<file path="config.mk">
export PLATFORM = ihp-sg13g2
export DESIGN_NAME = adc_tone_meter
export DESIGN_NICKNAME = d
export VERILOG_FILES = /design/src/rtl/adc_tone_meter.sv
export SDC_FILE = /design/constraint.sdc
export NUM_CORES = 1
export LEC_CHECK = 0
export ABC_AREA = 1
export BUFFER_PORTS_ARGS = -buffer_cell sg13g2_buf_1
export CAP_MARGIN = 10
export CELL_PAD_IN_SITES_DETAIL_PLACEMENT = 1
export CELL_PAD_IN_SITES_GLOBAL_PLACEMENT = 1
export CORE_ASPECT_RATIO = 1.4
export CORE_MARGIN = 20
export CORE_UTILIZATION = 30
export DETAILED_ROUTE_END_ITERATION = 12
export PLACE_DENSITY = 0.62
export SYNTH_ARGS = -nofsm -noshare
export SYNTH_HDL_FRONTEND = slang
export SYNTH_SLANG_ARGS = --single-unit
</file>
<file path="constraint.sdc">
create_clock -name clk -period 2.1 [get_ports clk]
set_input_delay 0.42 -clock clk [delete_from_list [all_inputs] [get_ports clk]]
set_output_delay 0.42 -clock clk [all_outputs]
set_load 0.005 [all_outputs]
</file>
<file path="src/rtl/adc_tone_meter.sv">
// Tone period and peak-to-peak meter for an offset-binary ADC stream.
// Optional TONE_METER_AVG_EN: report the average of 4 periods and the largest pk2pk of those 4.
module adc_tone_meter #(
    parameter int unsigned DATA_W = 8,
    parameter int unsigned CNT_W  = 16,
    parameter int          HYST   = 8
) (
    input  logic              clk,
    input  logic              rst,
    input  logic [DATA_W-1:0] adc_data,
    input  logic              adc_valid,
    output logic [CNT_W-1:0]  period,
    output logic [DATA_W:0]   pk2pk,
    output logic              meas_valid,
    output logic              timeout,
    output logic              locked
);

    localparam logic signed [DATA_W-1:0] HYST_P  = DATA_W'(HYST);
    localparam logic signed [DATA_W-1:0] HYST_N  = DATA_W'(-HYST);
    localparam logic        [CNT_W-1:0]  CNT_MAX = {CNT_W{1'b1}};

    typedef enum logic [1:0] {S_INIT, S_LOW, S_HIGH} state_t;

    state_t                    state_q, state_d;
    logic                      armed_q;
    logic        [CNT_W-1:0]   cnt_q;
    logic signed [DATA_W-1:0]  min_q, max_q;

    logic signed [DATA_W-1:0]  smp_c;
    logic signed [DATA_W-1:0]  min_new_c, max_new_c;
    logic        [CNT_W-1:0]   cnt_inc_c;
    logic        [DATA_W:0]    pk_c;
    logic                      rise_c;
    logic                      tmo_c;

`ifdef TONE_METER_AVG_EN
    logic [CNT_W+1:0] acc_q;
    logic [1:0]       idx_q;
    logic [DATA_W:0]  pkm_q;
    logic [CNT_W+1:0] acc_sum_c;
    logic [DATA_W:0]  pkm_new_c;

    assign acc_sum_c = acc_q + (CNT_W+2)'(cnt_inc_c);
    assign pkm_new_c = (pk_c > pkm_q) ? pk_c : pkm_q;
`endif

    // Flipping the MSB turns offset-binary into two's complement.
    assign smp_c     = {~adc_data[DATA_W-1], adc_data[DATA_W-2:0]};
    assign min_new_c = (smp_c < min_q) ? smp_c : min_q;
    assign max_new_c = (smp_c > max_q) ? smp_c : max_q;
    assign cnt_inc_c = cnt_q + CNT_W'(1);
    // Sign-extended difference cannot overflow and is never negative.
    assign pk_c      = {max_new_c[DATA_W-1], max_new_c} - {min_new_c[DATA_W-1], min_new_c};

    // Schmitt-trigger crossing FSM; a timeout forces re-acquisition.
    always_comb begin
        state_d = state_q;
        rise_c  = 1'b0;
        tmo_c   = 1'b0;
        if (adc_valid) begin
            case (state_q)
                S_INIT:  if (smp_c <= HYST_N) state_d = S_LOW;
                S_LOW: begin
                    if (smp_c >= HYST_P) begin
                        state_d = S_HIGH;
                        rise_c  = 1'b1;
                    end
                end
                S_HIGH:  if (smp_c <= HYST_N) state_d = S_LOW;
                default: state_d = S_INIT;
            endcase
            if (armed_q && !rise_c && cnt_inc_c == CNT_MAX) begin
                tmo_c   = 1'b1;
                state_d = S_INIT;
            end
        end
    end

    always_ff @(posedge clk) begin
        if (rst) begin
            state_q    <= S_INIT;
            armed_q    <= 1'b0;
            cnt_q      <= '0;
            min_q      <= '0;
            max_q      <= '0;
            period     <= '0;
            pk2pk      <= '0;
            meas_valid <= 1'b0;
            timeout    <= 1'b0;
            locked     <= 1'b0;
`ifdef TONE_METER_AVG_EN
            acc_q      <= '0;
            idx_q      <= '0;
            pkm_q      <= '0;
`endif
        end else begin
            state_q    <= state_d;
            meas_valid <= 1'b0;
            timeout    <= 1'b0;
            if (adc_valid) begin
                if (tmo_c) begin
                    armed_q <= 1'b0;
                    locked  <= 1'b0;
                    timeout <= 1'b1;
`ifdef TONE_METER_AVG_EN
                    acc_q   <= '0;
                    idx_q   <= '0;
                    pkm_q   <= '0;
`endif
                end else if (rise_c) begin
                    armed_q <= 1'b1;
                    cnt_q   <= '0;
                    min_q   <= smp_c;
                    max_q   <= smp_c;
                    if (armed_q) begin
`ifdef TONE_METER_AVG_EN
                        if (idx_q == 2'd3) begin
                            period     <= acc_sum_c[CNT_W+1:2];
                            pk2pk      <= pkm_new_c;
                            meas_valid <= 1'b1;
                            locked     <= 1'b1;
                            acc_q      <= '0;
                            pkm_q      <= '0;
                            idx_q      <= '0;
                        end else begin
                            acc_q <= acc_sum_c;
                            pkm_q <= pkm_new_c;
                            idx_q <= idx_q + 2'd1;
                        end
`else
                        period     <= cnt_inc_c;
                        pk2pk      <= pk_c;
                        meas_valid <= 1'b1;
                        locked     <= 1'b1;
`endif
                    end
                end else if (armed_q) begin
                    cnt_q <= cnt_inc_c;
                    min_q <= min_new_c;
                    max_q <= max_new_c;
                end
            end
        end
    end

endmodule

</file>
==> results.md, run 1 <==
- Crit start category: register
- Clk buf depth: 2
- Final hold violation count: 0
- Pin count of the biggest net entering global routing: 17
- Fraction of layout cells with a size suffix above 1: 10.5%
- Site row count: 46
- WP data required: around 2.3 ns
- Die W: between 150 and 200 µm
- Vias/cell: around 5.2
- CTS clk-pin slew, worst paths: 0.03 ns
- Power density cells: about 400 mW/mm²
- Hold slack: ~0.29 ns
- Commonest non-fill, non-tap cell in the layout: buf_1
- Worst vdd ir: 5540 µV
- Vias: ~3600
- CP max stage cell: dfrbpq_2
- Initial antenna violation count: 0
- CTS root buf: buf_8
- Setup Crit Path Kind: reg -> reg
- Tap Count: 0
- Nets@finish: 696
- RSZ-0062 raised after global routing: true
- Critical Path Sink Type: register
- Mapped Cells: 479
- Seq/Total Area, Yosys: a little under half
- Grt ovf: 0
- Clock Sinks: 62
- Setup WS post-layout: between 0.09 and 0.1 ns
- Synth warnings: 1
- Num CTS Buffers: 17
- Status: finished with violations
- Syn Std Cell Area: around 0.0067 mm²
- Buffers and inverters on the worst path: 4
- Vias in the first global route: 3691
- Final Util: between 40% and 50%
- Hold-fix buffers, CTS: 0
- RD Place Congestion: around 0.51
- Final Power: 3.52 mW
- Critical-path cell list: nand2_2, nor2_2, nand2_2, nor2b_2, and2_2, nand2_2, nor2_2, nand3_1, nor2_2, inv_2, nor3_2, xnor2_1, nor2b_2, nor2_2, nor2_2, inv_8, buf_4, buf_8, o21ai_1, a21oi_1
- Hold WC Path Type: reg -> reg
- Endpoints failing setup: 0
- Core area: between 0.02 and 0.025 mm²
- Mean post-synth cell area: 14.0 µm²
- Max-slew violations: 0
- Die footprint: 0.0361 mm²
- Die Y: around 220 µm
- Global Route Usage Sum: 5.86%
- Setup tns final: 0 ns
- CTS tree: built
- Clk Latency, worst-skew pair: 0.30 ns
- Worst-path fanout max: 8
- Crit path time final: about 2.0 ns
- Max_cap viols: 0
- CP Data Arrival Time: approximately 2.2 ns
- Global-route wire length before repair: between 20000 and 25000 µm
- Dpl hpwl: 12300 µm
- Initial DRC Count: 173
- DRT Pass-1 Iters: 4
- CP most frequent cell: nor2_2
- Worst Tran Pin Value: between 0.2 and 0.25 ns
- Starting Density: a little under a third
- Highest Clock Rate: 498 MHz
- Clock Skews: roughly 0.016 ns
- Flip-flop and latch count after synthesis: 62
- Top delay family on crit path: simple AND/OR/NAND/NOR gates
- Detailed Route WL: about 15000 µm
- Residual DRC: 0
- Final worst path period share: between 90% and 100%
- Syn-to-layout area delta: 32.5%
- Max incr delay on CP: roughly 0.19 ns
- Reg2reg setup slack: between 0.09 and 0.1 ns
- Placement Setup Slack: -0.206 ns
- Max-slew headroom: 91.8%
- Routed WL per cell: about 22 µm
- Num ports: 39
- H-tree depth: 4
- Failing checks: fanout limit
- Diode count: 0
- Synth unique cells: 30
- Max-fanout violation count: 1
- Leak Pwr: between 700 and 800 nW
- Commonest non-fill, non-tap cells in the layout: 136 x buf_1, 74 x a21oi_1, 72 x nand2_1
- Routed Antenna Nets: 0
- Port Buffers: 37
## state kept, by name (all words and copies together) (netlist names)
signal	flops
pk2pk	8
cnt_q	16
min_q	8
timeout	1
period	16
armed_q	1
state_q	2
locked	1
meas_valid	1
max_q	8
## cell families after synthesis
family	synth area share, %
compound gates	19.0
flops	45.3
simple gates	20.3
buf+inv	9.77
xor+xnor	5.41
other cells	0.217
## path summary, 6_finish.rpt
| path | startpoint | to | cells after the start |
|---|---|---|---|
| worst min register to register | period[3]$_SDFFE_PP0P_ | period[3]$_SDFFE_PP0P_ | 2 |
| worst max-delay path | cnt_q[3]$_SDFFE_PP0P_ | max_q[4]$_SDFFE_PP0P_ | 20 |
| worst max register to register | cnt_q[3]$_SDFFE_PP0P_ | max_q[4]$_SDFFE_PP0P_ | 20 |
| worst min-delay path | period[3]$_SDFFE_PP0P_ | period[3]$_SDFFE_PP0P_ | 2 |
## stage by stage
step	instances	instance area (µm²)
after floorplan	540	7150
after global placement	653	7910
after detailed placement	653	7910
after CTS	672	8670
after global routing	685	8880
final	685	8880
## worst min-delay path: stages, from the launching register on
cell      delay, ns
dfrbpq_1       0.17
inv_1          0.03
a21oi_1        0.05
## synth_stat cells (all sizes together)
library cell	instances	share of area, %
xor2	5	1.1
nand2b	3	0.49
and2	3	0.43
o21ai	55	7.4
nand3	25	3.4
a21oi	75	10
tielo	1	0.11
nor2	38	4.4
nor4	2	0.32
dfrbpq	62	45
nor3	4	0.65
nor2b	7	1.1
inv	60	5.2
buf	25	4.5
xnor2	20	4.3
nand4	2	0.32
tiehi	1	0.11
a22oi	6	0.97
nand2	83	9.2
a221oi	2	0.43
## power breakdown
part	switching, mW	internal (mW)
sequential	0.0115	1.63
clock	0.444	1.14
combinational	0.181	0.117
## timing repair
| action | CTS | global route |
|---|---|---|
| setup buffers | 0 | 13 |
| gates resized for setup | 0 | 24 |
| setup endpoints to repair | 0 | 36 |
## metal layers
metal   wire length, µm  GRT usage [%]
Metal4              277              0
Metal3             5620           7.84
Metal2             9460           16.7
Metal5                0              0
## area by class of cell
type / instances / area, µm²
inverters: 60 / 354
clock inverters: 2 / 10.9
repair buffers: 151 / 1220
clock buffers: 17 / 749
fillers: 1637 / 13000
multi-input cells: 330 / 3050
tie cells: 63 / 457
flip-flops and latches: 62 / 3040
Note: power is estimated with default switching activity, not from simulation.
==> inputs of run 2 (changes only) <==
- CELL_PAD_IN_SITES_DETAIL_PLACEMENT: 1 -> not set
- CELL_PAD_IN_SITES_GLOBAL_PLACEMENT: 1 -> not set
- PLACE_DENSITY: 0.62 -> 0.51
==> results.md, run 2 (synthesis gave the netlist of run 1 again) <==
- Critical Path Sink Type: register (unchanged)
- Fraction of layout cells with a size suffix above 1: 12.9% (was 10.5%)
- Hold-fix buffers, CTS: 0 (unchanged)
- CP max stage cell: o21ai_1 (was dfrbpq_2)
- Reg2reg setup slack: 0.15 ns (was 0.09 ns)
- Detailed Route WL: 14400 µm (was 15400 µm)
- Switch Pwr: 632 µW (was 637 µW)
- Endpoints failing setup: 0 (unchanged)
- Num ports: 39 (unchanged)
- Top delay family on crit path: simple AND/OR/NAND/NOR gates (unchanged)
- RD Place Congestion: 0.512 (was 0.506)
- CTS tree: built (unchanged)
- Hold path start: period[2]$_SDFFE_PP0P_ (was period[3]$_SDFFE_PP0P_)
- WP data required: 2.27 ns (was 2.28 ns)
- Max incr delay on CP: 0.14 ns (was 0.19 ns)
- CP Data Arrival Time: 2.13 ns (was 2.19 ns)
- Flop pwr share: 46.5% (about the same)
- Diode count: 0 (unchanged)
- Residual DRC: 0 (unchanged)
- Syn-to-layout area delta: 32.5% (about the same)
- Largest registers: cnt_q x16, period x16 (unchanged)
- Crit path time final: 1.97 ns (was 2.01 ns)
- Tap Count: 0 (unchanged)
- Failing checks: fanout limit (unchanged)
- Clk pwr share: 44.9% (was 45.0%)
- Net Sw Frac: 17.9% (was 18.1%)
- Grt ovf: 0 (unchanged)
- Global-route wire length before repair: 22300 µm (was 24000 µm)
- Power density cells: 397 mW/mm² (about the same)
- CP most frequent cell: nand2_2 (was nor2_2)
- Post-route design area: 0.00888 mm² (about the same)
- Worst-path fanout max: 5 (was 8)
- Clk Latency, worst-skew pair: 0.29 ns (was 0.30 ns)
- H-tree depth: 4 (unchanged)
- Hold WC Path Type: reg -> reg (unchanged)
- Global Route Usage Sum: 5.53% (was 5.86%)
- Die Y: 217 µm (unchanged)
- R2r startpoint: max_q[4]$_SDFFE_PP0P_ (was cnt_q[3]$_SDFFE_PP0P_)
- Worst Tran Pin Value: 0.210 ns (was 0.207 ns)
- Register-to-Register Path Depth: 23 (was 20)
- Routed WL per cell: 21.0 µm (was 22.4 µm)
- Final hold violation count: 0 (unchanged)
- Setup Crit Path Kind: in -> reg (was reg -> reg)
- Buffers and inverters on the worst path: 3 (was 4)
- Commonest non-fill, non-tap cells in the layout: 135 x buf_1, 74 x a21oi_1, 62 x tiehi (was 136 x buf_1, 74 x a21oi_1, 72 x nand2_1)
- Hold path cells: 2 (unchanged)
- Layout fillers: 1452 (was 1637)
- Leak Pwr: 843 nW (was 787 nW)
- Initial DRC Count: 129 (was 173)
- Dpl cells: 657 (was 653)
- Max-slew violations: 0 (unchanged)
- Starting Density: 30.7% (unchanged)
- Routed Antenna Nets: 0 (unchanged)
- Port Buffers: 37 (unchanged)
- Crit start category: input port (was register)
- Worst vdd ir: 6350 µV (was 5540 µV)
- Max-fanout violation count: 1 (unchanged)
- Area after DPL: 0.00789 mm² (was 0.00791 mm²)
- Clk buf depth: 2 (unchanged)
- Setup WS post-layout: 0.134 ns (was 0.0921 ns)
- Placement Setup Slack: -0.286 ns (was -0.206 ns)
- Die footprint: 0.0361 mm² (unchanged)
- Clock Skews: 0.00353 ns (was 0.0155 ns)
- Core area: 0.0219 mm² (unchanged)
- Die W: 166 µm (unchanged)
- Int Pwr: 2.89 mW (about the same)
- Vias in the first global route: 3553 (was 3691)
- Max-slew headroom: 91.6% (was 91.8%)
- Commonest non-fill, non-tap cell in the layout: buf_1 (unchanged)
- Max_cap viols: 0 (unchanged)
- Highest Clock Rate: 509 MHz (was 498 MHz)
- Combinational power share: 8.6% (was 8.5%)
- RSZ-0062 raised after global routing: true (unchanged)
- Finished Layout Cells: 683 (was 685)
- Worst Hold Path EP: period[2]$_SDFFE_PP0P_ (was period[3]$_SDFFE_PP0P_)
- Num CTS Buffers: 17 (unchanged)
- Reg-to-reg endpoint: pk2pk[7]$_SDFFE_PP0P_ (was max_q[4]$_SDFFE_PP0P_)
- Initial antenna violation count: 0 (unchanged)
- Clock Sinks: 62 (unchanged)
- DRT Pass-1 Iters: 4 (unchanged)
- Dpl hpwl: 11300 µm (was 12300 µm)
- Status: finished with violations (unchanged)
- Final worst path period share: 93.6% (was 95.6%)
- Nets@finish: 694 (was 696)
- CTS clk-pin slew, worst paths: 0.03 ns (about the same)
- CTS root buf: buf_8 (unchanged)
- Vias/cell: 5.30 (was 5.24)
- Vias: 3619 (was 3586)
- Critical-path cell list: buf_1, o21ai_1, buf_1, nor4_2, nand3_1, nand2_2, nand2_1, nand2_2, nor2_2, o21ai_1, nand2_1, nand2_2, nand2_2, nand2_2, nand2_2, nand2_2, nand2_1, nand2_2, buf_1, nand2_1, nand2_1, nand2_2, a21oi_1 (was nand2_2, nor2_2, nand2_2, nor2b_2, and2_2, nand2_2, nor2_2, nand3_1, nor2_2, inv_2, nor3_2, xnor2_1, nor2b_2, nor2_2, nor2_2, inv_8, buf_4, buf_8, o21ai_1, a21oi_1)
- Site row count: 46 (unchanged)
- Pin count of the biggest net entering global routing: 17 (unchanged)
[run 2: changes by cell type in the layout (fill, tap and decap cells not counted), moves of 2 or more]
cell	before	now
nand2_1	72	58
inv_1	53	51
nand2_2	11	25
inv_2	8	10
[run 2: layout make-up]
class | instances | area [µm²] | area share [%]
inverters | 60 | 357 | 4.02
tie cells | 63 | 457 | 5.15
clock inverters | 2 | 10.9 | 0.123
clock buffers | 17 | 749 | 8.44
flip-flops and latches | 62 | 3040 | 34.3
multi-input cells | 330 | 3100 | 35.0
repair buffers | 149 | 1160 | 13.0
[run 2: power groups by stage]
stage	Combinational (mW)	Sequential (mW)	Clock (mW)
global placement	0.272	1.65	0
CTS	0.275	1.64	1.61
floorplan	0.182	1.65	0
global route	0.338	1.64	1.66
finish	0.301	1.64	1.58
detailed placement	0.273	1.65	0
[run 2: how the worst max path moves through the flow]
stage,from,endpoint,slack [ns],cells past startpoint
2_1_floorplan,adc_data[7],pk2pk[7]$_SDFFE_PP0P_,0.08,22
3_3_place_gp,adc_data[0],pk2pk[7]$_SDFFE_PP0P_,-0.27,24
3_5_place_dp,adc_data[1],pk2pk[7]$_SDFFE_PP0P_,-0.29,27
4_1_cts,cnt_q[3]$_SDFFE_PP0P_,cnt_q[10]$_SDFFE_PP0P_,0.03,18
5_1_grt,adc_data[1],pk2pk[7]$_SDFFE_PP0P_,-0.02,25
6_report,adc_data[4],pk2pk[7]$_SDFFE_PP0P_,0.13,23
[run 2: worst reg2reg max path: stages, from the launching register on]
cell,delay [ns]
dfrbpq_2,0.20
inv_2,0.04
o21ai_1,0.11
buf_1,0.11
nor4_2,0.12
nand3_1,0.14
nand2_2,0.12
nand2_1,0.08
nand2_2,0.05
nor2_2,0.04
o21ai_1,0.12
nand2_1,0.09
nand2_2,0.05
nand2_2,0.05
nand2_2,0.04
nand2_2,0.05
nand2_2,0.04
nand2_1,0.06
nand2_2,0.04
buf_1,0.07
nand2_1,0.05
nand2_1,0.05
nand2_2,0.05
a21oi_1,0.06
[run 2: repair_timing]
item | 4_1_cts | 5_1_grt
resized for setup | 1 | 49
setup buffers | 0 | 7
endpoints found under the setup margin | 1 | 35
pin swaps | 0 | 14
cloned | 0 | 0
[run 2: metrics by stage]
step	util, %	power (mW)	hold slack [ns]	TNS [ns]
after floorplan	-	1.83	0.265	0
after global placement	36.1	1.92	0.274	-0.751
after detailed placement	36.1	1.93	0.280	-0.854
after CTS	39.6	3.52	0.288	0
after global routing	40.6	3.64	0.298	-0.0783
final	40.6	3.52	0.281	0
[run 2: metal layers]
layer	routed length (µm)	up-vias	GRT usage (%)	part of all wire, %
Metal5	0	-	0	0
Metal2	8430	1596	15.4	59
Metal1	-	1962	-	-
Metal4	465	0	0.0497	3.2
Metal3	5490	61	7.59	38
